Note: the PDK is modified. The flow below ran on ASAP7 with modified .lib files, in which the cells' delays, pin capacitances and power were randomly rescaled. The results are therefore not those of the original ASAP7. The other PDK files (.lef, .gds, wire RC) are unchanged.

### src/rtl/mmu_tlb.sv
// Fully associative MIPS-style joint TLB with 4 KB even/odd page pairs.
//
// Lookup side: combinational match on lookup_* inputs, results registered, so
// every request gets its answer (lookup_ack plus paddr/flags) on the next cycle.
// Op side: CP0 TLBR/TLBWI/TLBWR/TLBP run through a three-state sequencer
// (IDLE -> EXEC -> DONE). The entry array and result registers update at the
// EXEC clock edge; op_done pulses in DONE.
//
// Ports:
//   clk, rst                        clock, synchronous active-high reset
//   lookup_req/vaddr/store/asid     translation request
//   lookup_ack/paddr/uncached       registered translation response
//   lookup_miss/invalid/modified    registered exception flags (at most one set)
//   op_valid/op_code/op_ready       CP0 TLB instruction handshake
//   op_done                         one-cycle completion pulse
//   entryhi_in/entrylo0_in/entrylo1_in/index_in  CP0 operands, latched at accept
//   wired_in                        Wired register, lower bound for Random
//   entryhi_out/entrylo0_out/entrylo1_out        TLBR results
//   index_out                       TLBP result (bit 31 set on probe miss)
//   random_out                      current Random register
module mmu_tlb #(
  parameter int unsigned NUM_ENTRIES = 16,
  localparam int unsigned IW = $clog2(NUM_ENTRIES)
) (
  input  logic          clk,
  input  logic          rst,
  input  logic          lookup_req,
  input  logic [31:0]   lookup_vaddr,
  input  logic          lookup_store,
  input  logic [7:0]    lookup_asid,
  output logic          lookup_ack,
  output logic [31:0]   lookup_paddr,
  output logic          lookup_uncached,
  output logic          lookup_miss,
  output logic          lookup_invalid,
  output logic          lookup_modified,
  input  logic          op_valid,
  input  logic [1:0]    op_code,
  output logic          op_ready,
  output logic          op_done,
  input  logic [31:0]   entryhi_in,
  input  logic [31:0]   entrylo0_in,
  input  logic [31:0]   entrylo1_in,
  input  logic [IW-1:0] index_in,
  input  logic [IW-1:0] wired_in,
  output logic [31:0]   entryhi_out,
  output logic [31:0]   entrylo0_out,
  output logic [31:0]   entrylo1_out,
  output logic [31:0]   index_out,
  output logic [IW-1:0] random_out
);

  typedef enum logic [1:0] {StIdle, StExec, StDone} op_state_e;

  localparam logic [1:0] OpTlbr  = 2'b00;
  localparam logic [1:0] OpTlbwi = 2'b01;
  localparam logic [1:0] OpTlbwr = 2'b10;
  localparam logic [1:0] OpTlbp  = 2'b11;

  localparam logic [IW-1:0] LastIdx = IW'(NUM_ENTRIES - 1);

  // Entry array, one field per array so each half can be selected cheaply.
  logic [18:0]            vpn2_q [NUM_ENTRIES];
  logic [7:0]             asid_q [NUM_ENTRIES];
  logic [19:0]            pfn0_q [NUM_ENTRIES];
  logic [19:0]            pfn1_q [NUM_ENTRIES];
  logic [2:0]             c0_q   [NUM_ENTRIES];
  logic [2:0]             c1_q   [NUM_ENTRIES];
  logic [NUM_ENTRIES-1:0] g_q, d0_q, v0_q, d1_q, v1_q;

  // Operands captured at accept.
  logic [1:0]    op_code_q;
  logic [18:0]   op_vpn2_q;
  logic [7:0]    op_asid_q;
  logic [25:0]   op_lo0_q;
  logic [25:0]   op_lo1_q;
  logic [IW-1:0] op_index_q;
  logic [IW-1:0] op_rand_q;

  op_state_e     state_q, state_d;
  logic [IW-1:0] random_q, random_d;
  logic          op_accept;

  // Registered lookup response.
  logic        ack_q, unc_q, miss_q, inv_q, mod_q;
  logic [31:0] paddr_q;
  logic        unc_d, miss_d, inv_d, mod_d;
  logic [31:0] paddr_d;

  // Registered op results.
  logic [31:0] ehi_q, elo0_q, elo1_q, index_q;

  // Bits of the CP0 operands the TLB has no field for.
  logic unused_operand_bits;
  assign unused_operand_bits = ^{entryhi_in[12:8], entrylo0_in[31:26], entrylo1_in[31:26]};

  function automatic logic [IW-1:0] lowest_set(input logic [NUM_ENTRIES-1:0] vec);
    lowest_set = '0;
    for (int i = int'(NUM_ENTRIES) - 1; i >= 0; i--) begin
      if (vec[i]) lowest_set = IW'(i);
    end
  endfunction

  // ---------------------------------------------------------------------------
  // Match vectors for the lookup port and for TLBP (latched EntryHi)
  // ---------------------------------------------------------------------------
  logic [NUM_ENTRIES-1:0] lk_match, pr_match;

  always_comb begin
    lk_match = '0;
    pr_match = '0;
    for (int i = 0; i < int'(NUM_ENTRIES); i++) begin
      lk_match[i] = (vpn2_q[i] == lookup_vaddr[31:13]) &&
                    (g_q[i] || (asid_q[i] == lookup_asid));
      pr_match[i] = (vpn2_q[i] == op_vpn2_q) && (g_q[i] || (asid_q[i] == op_asid_q));
    end
  end

  logic [IW-1:0] lk_idx, pr_idx;
  logic [19:0]   lk_pfn;
  logic [2:0]    lk_c;
  logic          lk_d, lk_v;

  assign lk_idx = lowest_set(lk_match);
  assign pr_idx = lowest_set(pr_match);

  // vaddr[12] picks the odd (EntryLo1) page of the pair.
  assign lk_pfn = lookup_vaddr[12] ? pfn1_q[lk_idx] : pfn0_q[lk_idx];
  assign lk_c   = lookup_vaddr[12] ? c1_q[lk_idx]   : c0_q[lk_idx];
  assign lk_d   = lookup_vaddr[12] ? d1_q[lk_idx]   : d0_q[lk_idx];
  assign lk_v   = lookup_vaddr[12] ? v1_q[lk_idx]   : v0_q[lk_idx];

  always_comb begin
    paddr_d = '0;
    unc_d   = 1'b0;
    miss_d  = 1'b0;
    inv_d   = 1'b0;
    mod_d   = 1'b0;
    if (lookup_req) begin
      if (lk_match == '0) begin
        miss_d = 1'b1;
      end else if (!lk_v) begin
        inv_d = 1'b1;
      end else if (lookup_store && !lk_d) begin
        mod_d = 1'b1;
      end else begin
        paddr_d = {lk_pfn, lookup_vaddr[11:0]};
        unc_d   = (lk_c == 3'b010);
      end
    end
  end

  // ---------------------------------------------------------------------------
  // Random: counts down, wrapping to the top once it reaches (or is below) Wired
  // ---------------------------------------------------------------------------
  always_comb begin
    if (wired_in >= random_q) begin
      random_d = LastIdx;
    end else begin
      random_d = random_q - IW'(1);
    end
  end

  // ---------------------------------------------------------------------------
  // Op sequencer
  // ---------------------------------------------------------------------------
  always_comb begin
    state_d  = state_q;
    op_ready = 1'b0;
    op_done  = 1'b0;
    unique case (state_q)
      StIdle: begin
        op_ready = !rst;
        if (op_valid && !rst) state_d = StExec;
      end
      StExec: state_d = StDone;
      StDone: begin
        // A reset landing in DONE kills the pulse.
        op_done = !rst;
        state_d = StIdle;
      end
      default: state_d = StIdle;
    endcase
  end

  assign op_accept = op_valid && op_ready;

  logic [IW-1:0] wr_idx;
  assign wr_idx = (op_code_q == OpTlbwi) ? op_index_q : op_rand_q;

  always_ff @(posedge clk) begin
    if (rst) begin
      state_q    <= StIdle;
      random_q   <= LastIdx;
      op_code_q  <= '0;
      op_vpn2_q  <= '0;
      op_asid_q  <= '0;
      op_lo0_q   <= '0;
      op_lo1_q   <= '0;
      op_index_q <= '0;
      op_rand_q  <= '0;
      ack_q      <= 1'b0;
      paddr_q    <= '0;
      unc_q      <= 1'b0;
      miss_q     <= 1'b0;
      inv_q      <= 1'b0;
      mod_q      <= 1'b0;
      ehi_q      <= '0;
      elo0_q     <= '0;
      elo1_q     <= '0;
      index_q    <= '0;
      g_q        <= '0;
      d0_q       <= '0;
      v0_q       <= '0;
      d1_q       <= '0;
      v1_q       <= '0;
      for (int i = 0; i < int'(NUM_ENTRIES); i++) begin
        vpn2_q[i] <= '0;
        asid_q[i] <= '0;
        pfn0_q[i] <= '0;
        pfn1_q[i] <= '0;
        c0_q[i]   <= '0;
        c1_q[i]   <= '0;
      end
    end else begin
      state_q  <= state_d;
      random_q <= random_d;

      ack_q   <= lookup_req;
      paddr_q <= paddr_d;
      unc_q   <= unc_d;
      miss_q  <= miss_d;
      inv_q   <= inv_d;
      mod_q   <= mod_d;

      if (op_accept) begin
        op_code_q  <= op_code;
        op_vpn2_q  <= entryhi_in[31:13];
        op_asid_q  <= entryhi_in[7:0];
        op_lo0_q   <= entrylo0_in[25:0];
        op_lo1_q   <= entrylo1_in[25:0];
        op_index_q <= index_in;
        // TLBWR targets the Random value seen in the accept cycle.
        op_rand_q  <= random_q;
      end

      if (state_q == StExec) begin
        unique case (op_code_q)
          OpTlbr: begin
            ehi_q  <= {vpn2_q[op_index_q], 5'b0, asid_q[op_index_q]};
            elo0_q <= {6'b0, pfn0_q[op_index_q], c0_q[op_index_q], d0_q[op_index_q],
                       v0_q[op_index_q], g_q[op_index_q]};
            elo1_q <= {6'b0, pfn1_q[op_index_q], c1_q[op_index_q], d1_q[op_index_q],
                       v1_q[op_index_q], g_q[op_index_q]};
          end
          OpTlbwi, OpTlbwr: begin
            vpn2_q[wr_idx] <= op_vpn2_q;
            asid_q[wr_idx] <= op_asid_q;
            g_q[wr_idx]    <= op_lo0_q[0] & op_lo1_q[0];
            pfn0_q[wr_idx] <= op_lo0_q[25:6];
            c0_q[wr_idx]   <= op_lo0_q[5:3];
            d0_q[wr_idx]   <= op_lo0_q[2];
            v0_q[wr_idx]   <= op_lo0_q[1];
            pfn1_q[wr_idx] <= op_lo1_q[25:6];
            c1_q[wr_idx]   <= op_lo1_q[5:3];
            d1_q[wr_idx]   <= op_lo1_q[2];
            v1_q[wr_idx]   <= op_lo1_q[1];
          end
          OpTlbp: begin
            if (pr_match != '0) begin
              index_q <= {{(32 - IW){1'b0}}, pr_idx};
            end else begin
              index_q <= 32'h8000_0000;
            end
          end
          default: ;
        endcase
      end
    end
  end

  assign lookup_ack      = ack_q;
  assign lookup_paddr    = paddr_q;
  assign lookup_uncached = unc_q;
  assign lookup_miss     = miss_q;
  assign lookup_invalid  = inv_q;
  assign lookup_modified = mod_q;
  assign entryhi_out     = ehi_q;
  assign entrylo0_out    = elo0_q;
  assign entrylo1_out    = elo1_q;
  assign index_out       = index_q;
  assign random_out      = random_q;

endmodule

### config.mk
export PLATFORM = asap7
export DESIGN_NAME = mmu_tlb
export DESIGN_NICKNAME = d
export VERILOG_FILES = /design/src/rtl/mmu_tlb.sv
export SDC_FILE = /design/constraint.sdc
export NUM_CORES = 2
export LEC_CHECK = 0
export BUFFER_PORTS_ARGS = -buffer_cell BUFx3_ASAP7_75t_R
export CORE_MARGIN = 1.5
export CORE_UTILIZATION = 50
export CORNER = TC
export CTS_BUF_LIST = BUFx16f_ASAP7_75t_R
export CTS_CLUSTER_DIAMETER = 30
export CTS_CLUSTER_SIZE = 40
export DETAILED_ROUTE_END_ITERATION = 8
export MAX_ROUTING_LAYER = M5
export PLACE_DENSITY = 0.77
export REMOVE_ABC_BUFFERS = 1
export SYNTH_ARGS = -nofsm -noshare
export SYNTH_HDL_FRONTEND = slang
export SYNTH_SLANG_ARGS = --single-unit
export TC_NLDM_LIB_FILES = /design/modified/asap7sc7p5t_AO_RVT_TT_nldm_211120.lib /design/modified/asap7sc7p5t_INVBUF_RVT_TT_nldm_220122.lib /design/modified/asap7sc7p5t_OA_RVT_TT_nldm_211120.lib /design/modified/asap7sc7p5t_SIMPLE_RVT_TT_nldm_211120.lib /design/modified/asap7sc7p5t_SEQ_RVT_TT_nldm_220123.lib
### constraint.sdc
# times in ps, capacitances in fF
create_clock -name clk -period 1270 [get_ports clk]
set_clock_uncertainty 10 [all_clocks]
set_input_delay 317.5 -clock clk [delete_from_list [all_inputs] [get_ports clk]]
set_output_delay 317.5 -clock clk [all_outputs]
set_load 10 [all_outputs]
### asap7_excerpts/config.mk
# Some lines of asap7/config.mk
# A value set with ?= is a default, which the design's own settings replace.
export DONT_USE_CELLS          = *x1p*_ASAP7* *xp*_ASAP7*
export DONT_USE_CELLS          += SDF* ICG*
export IO_PLACER_H             ?= M4
export IO_PLACER_V             ?= M5
export PLACE_DENSITY ?= 0.60
export MIN_ROUTING_LAYER       ?= M2
export MIN_CLK_ROUTING_LAYER   ?= M4
export MAX_ROUTING_LAYER       ?= M7
### asap7_excerpts/tech.lef
# Some lines of asap7/lef/asap7_tech_1x_201209.lef
LAYER M2
  TYPE ROUTING ;
  DIRECTION HORIZONTAL ;
  WIDTH 0.018 ;
  PITCH 0.045 0.036 ;
END M2
LAYER M3
  TYPE ROUTING ;
  DIRECTION VERTICAL ;
  PITCH 0.036 ;
  WIDTH 0.018 ;
END M3
LAYER M4
  TYPE ROUTING ;
  DIRECTION HORIZONTAL ;
  PITCH 0.048 ;
  WIDTH 0.024 ;
END M4
LAYER M5
  TYPE ROUTING ;
  DIRECTION VERTICAL ;
  PITCH 0.048 ;
  WIDTH 0.024 ;
END M5
LAYER M6
  TYPE ROUTING ;
  DIRECTION HORIZONTAL ;
  PITCH 0.064 ;
  WIDTH 0.032 ;
END M6
LAYER M7
  TYPE ROUTING ;
  DIRECTION VERTICAL ;
  PITCH 0.064 ;
  WIDTH 0.032 ;
  TYPE ROUTING ;
  DIRECTION VERTICAL ;
END M7
# Some lines of asap7/lef/asap7sc7p5t_28_R_1x_220121a.lef
SITE asap7sc7p5t
  CLASS CORE ;
  SIZE 0.054 BY 0.270 ;
END asap7sc7p5t
### asap7_excerpts/setRC.tcl
# Some lines of asap7/setRC.tcl
# kohm/um and fF/um, for estimates until the routed wires are extracted.
set_layer_rc -layer M2 -resistance 4.62311E-02 -capacitance 1.84542E-01
set_layer_rc -layer M3 -resistance 3.63251E-02 -capacitance 1.53955E-01
set_layer_rc -layer M4 -resistance 2.03083E-02 -capacitance 1.89434E-01
set_layer_rc -layer M5 -resistance 1.93005E-02 -capacitance 1.71593E-01
set_layer_rc -layer M6 -resistance 1.18619E-02 -capacitance 1.76146E-01
set_layer_rc -layer M7 -resistance 1.25311E-02 -capacitance 1.47030E-01
set_wire_rc -signal -resistance 3.23151E-02 -capacitance 1.73323E-01
set_wire_rc -clock -resistance 5.13971E-02 -capacitance 1.44549E-01
### asap7_excerpts/modified/cells.lib
/* modified .lib (not the original values) */
/* An excerpt, not the whole library; the values are the modified ones that the flow read. Cells:
   for some kinds of gate, the type with the most total area after synthesis. Some cells of the
   worst setup path after synthesis are included. Delay tables are given for some arcs of that path,
   cut to the rows and columns near its slews and loads. Of an arc's conditions, only those that set
   its delay on the path are kept. Further tables are examples, with their first few index points
   only. All files have the units and conditions of the first. Everything else is left out. */
/* /design/modified/asap7sc7p5t_AO_RVT_TT_nldm_211120.lib (modified) */
library (asap7sc7p5t_AO_RVT_TT_nldm_211120) {
  delay_model : table_lookup;
  capacitive_load_unit (1,ff);
  leakage_power_unit : "1pW";
  time_unit : "1ps";
  voltage_unit : "1V";
  nom_voltage : 0.7;
  lu_table_template (delay_template_7x7_x1) {
    variable_1 : input_net_transition;
    variable_2 : total_output_net_capacitance;
  }
  cell (AO21x1_ASAP7_75t_R) {
    area : 0.08748;
    leakage_power () {
      value : 155.306;
    }
    pin (Y) {
      direction : output;
      function : "(A1 * A2) + (B)";
    }
    pin (A1) {
      direction : input;
      capacitance : 0.556025;
    }
    pin (A2) {
      direction : input;
      capacitance : 0.57002;
    }
    pin (B) {
      direction : input;
      capacitance : 0.570737;
    }
  }
  cell (AOI221x1_ASAP7_75t_R) {
    area : 0.20412;
    pin (Y) {
      direction : output;
      function : "(!A1 * !B1 * !C) + (!A1 * !B2 * !C) + (!A2 * !B1 * !C) + (!A2 * !B2 * !C)";
      timing () {
        related_pin : "A2";
        timing_sense : negative_unate;
        timing_type : combinational;
        when : "(A1 * !B1 * !B2 * !C)";
        cell_fall (delay_template_7x7_x1) {
          index_1 ("10, 20, 40");
          index_2 ("2.88, 5.76, 11.52");
          values ( \
            "29.8355, 46.5697, 79.7895", \
            "32.1672, 49.0482, 82.1762", \
            "37.1147, 53.8912, 87.1036" \
          );
        }
      }
    }
    pin (A1) {
      direction : input;
      capacitance : 0.882277;
    }
    pin (A2) {
      direction : input;
      capacitance : 0.835462;
    }
    pin (B1) {
      direction : input;
      capacitance : 0.88196;
    }
    pin (B2) {
      direction : input;
      capacitance : 0.841105;
    }
    pin (C) {
      direction : input;
      capacitance : 0.869254;
    }
  }
}
/* /design/modified/asap7sc7p5t_INVBUF_RVT_TT_nldm_220122.lib (modified) */
library (asap7sc7p5t_INVBUF_RVT_TT_nldm_211120) {
  lu_table_template (delay_template_7x7_x1) {
    variable_1 : input_net_transition;
    variable_2 : total_output_net_capacitance;
  }
  cell (BUFx2_ASAP7_75t_R) {
    area : 0.0729;
    leakage_power () {
      value : 317.873;
    }
    pin (Y) {
      direction : output;
      function : "A";
      timing () {
        related_pin : "A";
        timing_sense : positive_unate;
        timing_type : combinational;
        cell_fall (delay_template_7x7_x1) {
          index_1 ("20, 40");
          index_2 ("2.88, 5.76, 11.52");
          values ( \
            "52.2972, 62.4302, 81.5026", \
            "65.1721, 75.4761, 94.4256" \
          );
        }
      }
    }
    pin (A) {
      direction : input;
      capacitance : 0.560993;
    }
  }
  cell (INVx1_ASAP7_75t_R) {
    area : 0.04374;
    leakage_power () {
      value : 60.879;
    }
    pin (Y) {
      direction : output;
      function : "!A";
      timing () {
        related_pin : "A";
        timing_sense : negative_unate;
        timing_type : combinational;
        cell_rise (delay_template_7x7_x1) {
          index_1 ("5, 10");
          index_2 ("0.72, 1.44");
          values ( \
            "7.25251, 10.3333", \
            "9.13433, 12.1967" \
          );
        }
      }
    }
    pin (A) {
      direction : input;
      capacitance : 0.818305;
    }
  }
}
/* /design/modified/asap7sc7p5t_OA_RVT_TT_nldm_211120.lib (modified) */
library (asap7sc7p5t_OA_RVT_TT_nldm_211120) {
  lu_table_template (delay_template_7x7_x1) {
    variable_1 : input_net_transition;
    variable_2 : total_output_net_capacitance;
  }
  power_lut_template (power_template_7x7_x1) {
    variable_1 : input_transition_time;
    variable_2 : total_output_net_capacitance;
  }
  cell (OA21x2_ASAP7_75t_R) {
    area : 0.10206;
    pin (Y) {
      direction : output;
      function : "(A1 * B) + (A2 * B)";
      timing () {
        related_pin : "A2";
        timing_sense : positive_unate;
        timing_type : combinational;
        cell_fall (delay_template_7x7_x1) {
          index_1 ("40, 80, 160");
          index_2 ("1.44, 2.88, 5.76");
          values ( \
            "40.7956, 44.9406, 51.8007", \
            "51.0856, 55.4858, 62.5871", \
            "65.4968, 70.2244, 77.7089" \
          );
        }
      }
    }
    pin (A1) {
      direction : input;
      capacitance : 0.599059;
    }
    pin (A2) {
      direction : input;
      capacitance : 0.631682;
    }
    pin (B) {
      direction : input;
      capacitance : 0.618466;
    }
  }
  cell (OAI22x1_ASAP7_75t_R) {
    area : 0.1458;
    leakage_power () {
      value : 269.194;
    }
    pin (Y) {
      direction : output;
      function : "(!A1 * !A2) + (!B1 * !B2)";
      internal_power () {
        related_pin : "B2";
        when : "(!A1 * A2 * !B1)";
        rise_power (power_template_7x7_x1) {
          index_1 ("5, 10, 20");
          index_2 ("0.72, 1.44");
          values ( \
            "0.363736, 0.36453", \
            "0.357978, 0.358117", \
            "0.353127, 0.355044" \
          );
        }
      }
    }
    pin (A1) {
      direction : input;
      capacitance : 1.15589;
    }
    pin (A2) {
      direction : input;
      capacitance : 1.30486;
    }
    pin (B1) {
      direction : input;
      capacitance : 1.05705;
    }
    pin (B2) {
      direction : input;
      capacitance : 1.21153;
    }
  }
}
/* /design/modified/asap7sc7p5t_SIMPLE_RVT_TT_nldm_211120.lib (modified) */
library (asap7sc7p5t_SIMPLE_RVT_TT_nldm_211120) {
  lu_table_template (delay_template_7x7_x1) {
    variable_1 : input_net_transition;
    variable_2 : total_output_net_capacitance;
  }
  power_lut_template (power_template_7x7_x1) {
    variable_1 : input_transition_time;
    variable_2 : total_output_net_capacitance;
  }
  cell (AND2x2_ASAP7_75t_R) {
    area : 0.08748;
    leakage_power () {
      value : 260.628;
    }
    pin (Y) {
      direction : output;
      function : "(A * B)";
      timing () {
        related_pin : "A";
        timing_sense : positive_unate;
        timing_type : combinational;
        cell_rise (delay_template_7x7_x1) {
          index_1 ("5, 10");
          index_2 ("1.44, 2.88, 5.76");
          values ( \
            "24.1346, 28.585, 36.3171", \
            "25.639, 30.076, 37.8379" \
          );
        }
      }
    }
    pin (A) {
      direction : input;
      capacitance : 0.628324;
    }
    pin (B) {
      direction : input;
      capacitance : 0.684219;
    }
  }
  cell (MAJx2_ASAP7_75t_R) {
    area : 0.13122;
    leakage_power () {
      value : 257.6;
    }
    pin (Y) {
      direction : output;
      function : "(A * B) + (A * C) + (B * C)";
      timing () {
        related_pin : "A";
        timing_sense : positive_unate;
        timing_type : combinational;
        cell_rise (delay_template_7x7_x1) {
          index_1 ("5, 10, 20");
          index_2 ("1.44, 2.88");
          values ( \
            "33.3639, 39.2843", \
            "35.6351, 41.5436", \
            "40.6152, 46.5007" \
          );
        }
      }
    }
    pin (A) {
      direction : input;
      capacitance : 0.597618;
    }
    pin (B) {
      direction : input;
      capacitance : 1.12771;
    }
    pin (C) {
      direction : input;
      capacitance : 0.95901;
    }
  }
  cell (NAND2x1_ASAP7_75t_R) {
    area : 0.08748;
    leakage_power () {
      value : 214.403;
    }
    pin (Y) {
      direction : output;
      function : "(!A) + (!B)";
      timing () {
        related_pin : "B";
        timing_sense : negative_unate;
        timing_type : combinational;
        cell_rise (delay_template_7x7_x1) {
          index_1 ("10, 20, 40, 80");
          index_2 ("0.72, 1.44");
          values ( \
            "13.6171, 17.6459", \
            "17.8333, 22.4851", \
            "23.8197, 30.1665", \
            "32.3646, 41.1333" \
          );
        }
      }
      internal_power () {
        related_pin : "B";
        rise_power (power_template_7x7_x1) {
          index_1 ("5, 10");
          index_2 ("0.72, 1.44, 2.88");
          values ( \
            "0.205529, 0.213704, 0.220326", \
            "0.197443, 0.203849, 0.211258" \
          );
        }
      }
    }
    pin (A) {
      direction : input;
      capacitance : 1.0892;
    }
    pin (B) {
      direction : input;
      capacitance : 1.08936;
    }
  }
  cell (NOR2x1_ASAP7_75t_R) {
    area : 0.08748;
    leakage_power () {
      value : 93.5516;
    }
    pin (Y) {
      direction : output;
      function : "(!A * !B)";
      timing () {
        related_pin : "A";
        timing_sense : negative_unate;
        timing_type : combinational;
        cell_rise (delay_template_7x7_x1) {
          index_1 ("5, 10, 20");
          index_2 ("0.72, 1.44");
          values ( \
            "14.1491, 18.4264", \
            "16.4414, 20.7524", \
            "20.0809, 24.8779" \
          );
        }
      }
    }
    pin (A) {
      direction : input;
      capacitance : 0.951292;
    }
    pin (B) {
      direction : input;
      capacitance : 0.966321;
    }
  }
  cell (OR3x1_ASAP7_75t_R) {
    area : 0.08748;
    leakage_power () {
      value : 131.386;
    }
    pin (Y) {
      direction : output;
      function : "(A) + (B) + (C)";
    }
    pin (A) {
      direction : input;
      capacitance : 0.703896;
    }
    pin (B) {
      direction : input;
      capacitance : 0.658144;
    }
    pin (C) {
      direction : input;
      capacitance : 0.658484;
    }
  }
  cell (OR4x1_ASAP7_75t_R) {
    area : 0.10206;
    pin (Y) {
      direction : output;
      function : "(A) + (B) + (C) + (D)";
      timing () {
        related_pin : "C";
        timing_sense : positive_unate;
        timing_type : combinational;
        cell_fall (delay_template_7x7_x1) {
          index_1 ("10, 20");
          index_2 ("0.72, 1.44, 2.88");
          values ( \
            "61.0865, 67.8031, 78.7043", \
            "64.4221, 71.1638, 82.0355" \
          );
        }
      }
    }
    pin (A) {
      direction : input;
      capacitance : 0.709448;
    }
    pin (B) {
      direction : input;
      capacitance : 0.656707;
    }
    pin (C) {
      direction : input;
      capacitance : 0.651855;
    }
    pin (D) {
      direction : input;
      capacitance : 0.675006;
    }
  }
  cell (TIELOx1_ASAP7_75t_R) {
    area : 0.04374;
    leakage_power () {
      value : 2.36749;
    }
    pin (L) {
      direction : output;
      function : "0";
    }
  }
  cell (XNOR2x2_ASAP7_75t_R) {
    area : 0.16038;
    pin (Y) {
      direction : output;
      function : "(A * B) + (!A * !B)";
      timing () {
        related_pin : "B";
        timing_sense : negative_unate;
        timing_type : combinational;
        when : "!A";
        cell_fall (delay_template_7x7_x1) {
          index_1 ("40, 80");
          index_2 ("1.44, 2.88, 5.76");
          values ( \
            "56.9184, 61.8324, 69.8432", \
            "64.518, 69.3965, 77.3827" \
          );
        }
      }
    }
    pin (A) {
      direction : input;
      capacitance : 1.07965;
    }
    pin (B) {
      direction : input;
      capacitance : 1.04379;
    }
  }
  cell (XOR2x2_ASAP7_75t_R) {
    area : 0.16038;
    leakage_power () {
      value : 411.587;
    }
    pin (Y) {
      direction : output;
      function : "(A * !B) + (!A * B)";
    }
    pin (A) {
      direction : input;
      capacitance : 1.02213;
    }
    pin (B) {
      direction : input;
      capacitance : 1.07895;
    }
  }
}
/* /design/modified/asap7sc7p5t_SEQ_RVT_TT_nldm_220123.lib (modified) */
library (asap7sc7p5t_SEQ_RVT_TT_nldm_220123) {
  lu_table_template (delay_template_7x7) {
    variable_1 : input_net_transition;
    variable_2 : total_output_net_capacitance;
  }
  power_lut_template (passive_power_template_7x1) {
    variable_1 : input_transition_time;
  }
  cell (DFFHQNx1_ASAP7_75t_R) {
    area : 0.2916;
    leakage_power () {
      value : 280.279;
    }
    pin (QN) {
      direction : output;
      function : "IQN";
      timing () {
        related_pin : "CLK";
        timing_sense : non_unate;
        timing_type : rising_edge;
        cell_rise (delay_template_7x7) {
          index_1 ("5, 10");
          index_2 ("0.72, 1.44");
          values ( \
            "86.7384, 95.7532", \
            "89.9309, 98.9559" \
          );
        }
      }
    }
    pin (CLK) {
      direction : input;
      capacitance : 0.541199;
      internal_power () {
        when : "(!D * !QN)";
        fall_power (passive_power_template_7x1) {
          index_1 ("5, 10");
          values ( \
            "1.04438, 1.03814" \
          );
        }
      }
    }
    pin (D) {
      direction : input;
      capacitance : 0.637057;
    }
    ff (IQN,IQNN) {
      clocked_on : "CLK";
      next_state : "!D";
    }
  }
}
The following results are with the modified .lib, not the original.
# == The excerpt's cells in the synthesized netlist ==
# synth_cell_usage
cell_type,n,total_area_um2
DFFHQNx1,1463,426.611
OAI22x1,1264,184.291
NAND2x1,851,74.445
BUFx2,1009,73.556
XOR2x2,441,70.728
XNOR2x2,397,63.671
OR3x1,475,41.553
INVx1,742,32.455
AO21x1,282,24.669
OR4x1,181,18.473
AND2x2,166,14.522
OA21x2,53,5.409
NOR2x1,58,5.074
MAJx2,3,0.394
AOI221x1,1,0.204
TIELOx1,1,0.044
types not in the excerpt (30),1876,219.648
all cells,9263,1255.746

# == Worst setup path after synthesis, arc by arc ==
# OpenSTA, ideal clock, no wires.
# synth_path_start
kind,input -> register
port_arrival_ps,317.5
# synth_path_arcs
cell_type,pins,edge_in_out,input_transition_ps,fanout,load_fF,arc_delay_ps,t_out_ps
BUFx3,A->Y,rise->rise,0.0,7,7.32,43.6,361.1
BUFx4f,A->Y,rise->rise,49.6,10,10.47,71.4,432.5
XNOR2x2,B->Y,rise->fall,53.9,1,0.65,56.9,489.4
OR4x1,C->Y,fall->fall,14.6,1,0.60,61.5,550.9
OA21x2,A1->Y,fall->fall,21.7,4,3.12,38.1,588.9
OR5x1,A->Y,fall->fall,20.3,3,2.51,82.0,670.9
NAND2x1,B->Y,fall->rise,47.8,1,0.83,26.5,697.4
AOI221x1,A2->Y,rise->fall,28.4,4,3.58,38.4,735.8
OA21x2,A2->Y,fall->fall,59.0,2,1.22,45.0,780.8
BUFx3,A->Y,fall->fall,14.5,10,5.00,48.7,829.5
BUFx3,A->Y,fall->fall,31.0,10,5.91,61.8,891.2
BUFx2,A->Y,fall->fall,35.6,10,6.03,73.5,964.7
OR2x2,A->Y,fall->fall,48.7,1,0.42,51.0,1015.7
OA211x2,B->Y,fall->fall,14.4,1,0.66,43.0,1058.7
OR3x1,B->Y,fall->fall,15.7,1,1.09,52.4,1111.1
NAND2x1,B->Y,fall->rise,25.7,1,0.56,18.4,1129.5
OA211x2,A2->Y,rise->rise,21.2,1,0.64,33.3,1162.9
# synth_capture
arrival_ps,1162.9
required_time_ps,1221.8
setup_slack_ps,58.9

The following results are with the modified .lib, not the original.
==> results by group <==
Outcome
  – Outcome: finished, violations left
  – Failing checks: slew limit

Worst setup path
  – Slowest stage cell, crit path: BUFx3
  – Crit-path most repeated cell: BUFx3
  – Worst flop-to-flop path endpoint: lookup_paddr[23]$_SDFF_PP0_
  – R2R cell count: 16
  – Cell Chain, Critical Path: BUFx3 -> BUFx3 -> XNOR2x2 -> OR5x1 -> OR4x1 -> BUFx3 -> AO211x2 -> AOI221x1 -> OA21x2 -> BUFx3 -> OA211x2 -> OR3x1 -> AO31x2 -> OA211x2 -> BUFx6f -> AND3x1
  – Critical Path AT: 1377 ps
  – Crit-path max FO: 17
  – Crit path required time: 1426 ps
  – CP peak stage delay: 100 ps
  – CP startpoint: lookup_vaddr[13]
  – Startpoint Class: primary input
  – Origin of the critical flop-to-flop path: vpn2_q[11][10]$_SDFFCE_PN0P_
  – Critical path class: primary input to flop
  – Crit. End Element: flop
  – Flop-to-flop setup slack: 87 ps

Synthesis
  – Cell area after synthesis: 1260 µm²
  – Synth Instances: 9263
  – Post-synthesis sequential element count: 1463
  – Fraction of the yosys area taken by sequential cells: 0.340
  – Unique cell type count in the Yosys netlist: 46
  – Post-Syn Area per Cell: 0.136 µm²
  – Synthesis warning total: 1
  – Synth async-reset ratio: 0
  – Synth Flop Type: DFFHQNx1

Global route
  – First-pass GRT wire length: 52500 µm
  – Global route overflow: 0
  – All-Layer GR Usage: 0.196
  – Largest net degree at the start of global routing: 152
  – Vias in the first global route: 81084

Power and ir drop
  – Post-layout total power: 0.00401 W
  – Seq pwr share: 0.637
  – Clock share of power: 0.224
  – Worst vdd rail ir drop: 1.85 mV
  – P_sw: 0.000831 W
  – Power Density: 3120 nW/µm²
  – Leakage power: 1940 nW
  – Sw frac: 0.207
  – Combinational power share: 0.139
  – Int Pwr: 0.00318 W

STA
  – Worst slew margin relative to its limit: -0.101
  – Final hold vios: 0
  – Worst-Margin Slew: 352 ps
  – Slew Viols, Final: 73
  – RSZ-0062 raised after global routing: false
  – Max Clock Freq: 819 MHz
  – Crit path time final: 1221 ps
  – Final setup violation count: 0
  – Min Hold Slack: 85.8 ps
  – Ratio of final minimum period to clock period: 0.961

Finish
  – ANT cells: 0
  – Most common cell after layout, fill and taps aside: DFFHQNx1
  – Area growth syn-to-layout: 2.36%
  – Final std cells w/o fill: 9603
  – NumNets Final: 9164
  – Post-layout instance area: 1290 µm²
  – Most frequent cells in the layout: 1382 x DFFHQNx1, 1264 x OAI22x1, 1028 x OA211x2
  – Fraction of layout cells with a size suffix above 1: 0.342

Detailed routing
  – Vias per cell: 9.78
  – Initial DRT Pass Iterations: 5
  – DR vias: 93941
  – Residual DRC: 0
  – Routed Antenna Nets: 0
  – Iteration-0 DRC Markers: 2673
  – Total Wirelength: 37300 µm
  – Drt wl/cell: 3.89 µm

Place
  – GPL Wtd Cong: 0.761
  – PortBufs: 260
  – Cell total after placement: 9526
  – DP Wirelength: 25100 µm
  – Post-DP Area: 1270 µm²

Clock tree
  – CTS max path bufs: 3
  – H-tree depth: 2
  – CTS Buf Count: 42
  – Worst-path clk slew: 57 ps
  – Sink Count: 1463
  – Cts hold-fix bufs: 0
  – Clock Latency Late Sink: 213 ps
  – Post-CTS Resized: 0
  – CTS Root Cell: BUFx16f
  – Post-CTS Setup Inserts: 0
  – CTS tree: done

Floorplanning
  – Die ar.: 2820 µm²
  – Die Height: 53.1 µm
  – FP Rows: 185
  – Top Ports: 322
  – Initial Util: 0.502
  – Width of the chip: 53.1 µm
  – Core Area: 2500 µm²

Run
  – Max-Cap Viols: 0

Min path
  – Worst Min Path Start: pfn0_q[7][9]$_SDFFCE_PN0P_
  – Hold path depth: 1
  – Hold EP: pfn0_q[7][9]$_SDFFCE_PN0P_
  – Hold Crit Class: flop to flop
## routing by layer
metal | vias up | wire [µm] | GRT usage
M7 | - | 0 | -
M2 | 51784 | 11900 | 0.342
M4 | 836 | 6040 | 0.0466
M6 | 0 | 0 | -
M5 | 0 | 1480 | 0.0366
M3 | 8966 | 18000 | 0.309
M1 | 32355 | - | -
## critical path, delay by kind of cell
family	cells	cell delay, ps
buffers and inverters	5	411
AOI/OAI and AO/OA	6	289
and+or+nand+nor	4	262
xor gates and xnor gates	1	62
## per-stage QoR
step | worst slack, ps | util | setup TNS, ps
3_5_place_dp | -121 | 0.508 | -3376
4_1_cts | 103 | 0.514 | 0
2_1_floorplan | -10694 | - | -
3_3_place_gp | -120 | 0.508 | -3197
6_report | 49.2 | 0.514 | 0
5_1_grt | 69.4 | 0.514 | 0
## power by group through the flow
stage	clock, W	combinational, W	sequential [W]
finish	0.000899	0.000558	0.00255
global route	0.000927	0.000568	0.00256
CTS	0.000893	0.000548	0.00255
detailed placement	0	0.000547	0.00267
global placement	0	0.000544	0.00267
floorplan	0	0.000872	0.00269
## flip-flops by register name, summed over array words and instances, names as in the netlist, 19 cells and up
register and cells:
lookup_paddr 32, op_lo1_q 26, entrylo0_out 25, c1_q 48, vpn2_q 304, op_lo0_q 26, pfn0_q 320, pfn1_q 320
entrylo1_out 26, op_vpn2_q 19, entryhi_out 27, c0_q 48, asid_q 128
## logic make-up after synthesis
group,after synthesis,synth area share
and+or+nand+nor,2129,0.155
adders and majority gates,3,0.000313
AOI/OAI and AO/OA,2968,0.304
xor gates and xnor gates,846,0.108
DFF,1463,0.340
buffers and inverters,1853,0.0933
other,1,0.0000348
## Yosys cell counts, drive strengths merged (51+ instances only)
cell type / instances / area share
OR4: 181 / 0.015
AND3: 164 / 0.011
XNOR2: 403 / 0.052
OA21: 53 / 0.0043
OR5: 61 / 0.0057
OR3: 475 / 0.033
AO21: 282 / 0.020
NAND2: 851 / 0.059
NOR2: 58 / 0.0040
OA211: 1028 / 0.095
AOI21: 68 / 0.0063
XOR2: 443 / 0.057
AOI22: 85 / 0.0099
OR2: 58 / 0.0040
DFFHQN: 1463 / 0.34
AND2: 166 / 0.012
AND4: 72 / 0.0059
BUF: 1111 / 0.067
AO22: 51 / 0.0053
OAI22: 1264 / 0.15
INV: 742 / 0.026
## worst max-delay path by stage
stage,cells past startpoint,endpoint
finish,16,lookup_paddr[20]$_SDFF_PP0_
CTS,16,lookup_paddr[20]$_SDFF_PP0_
floorplan,6,asid_q[12][0]$_SDFFCE_PN0P_
global placement,16,lookup_paddr[20]$_SDFF_PP0_
global route,17,lookup_paddr[23]$_SDFF_PP0_
detailed placement,16,lookup_paddr[20]$_SDFF_PP0_
## area by class of cell
cell class              instances  area (µm²)
fillers                     11544        1220
multi-input cells            5946         712
flip-flops and latches       1463         428
repair buffers                774        78.3
inverters                     742        32.7
well taps                     557        16.2
clock buffers                  42        13.5
clock inverters                35        2.35
tie cells                      44        1.92
(Power assumes the default switching activity.)
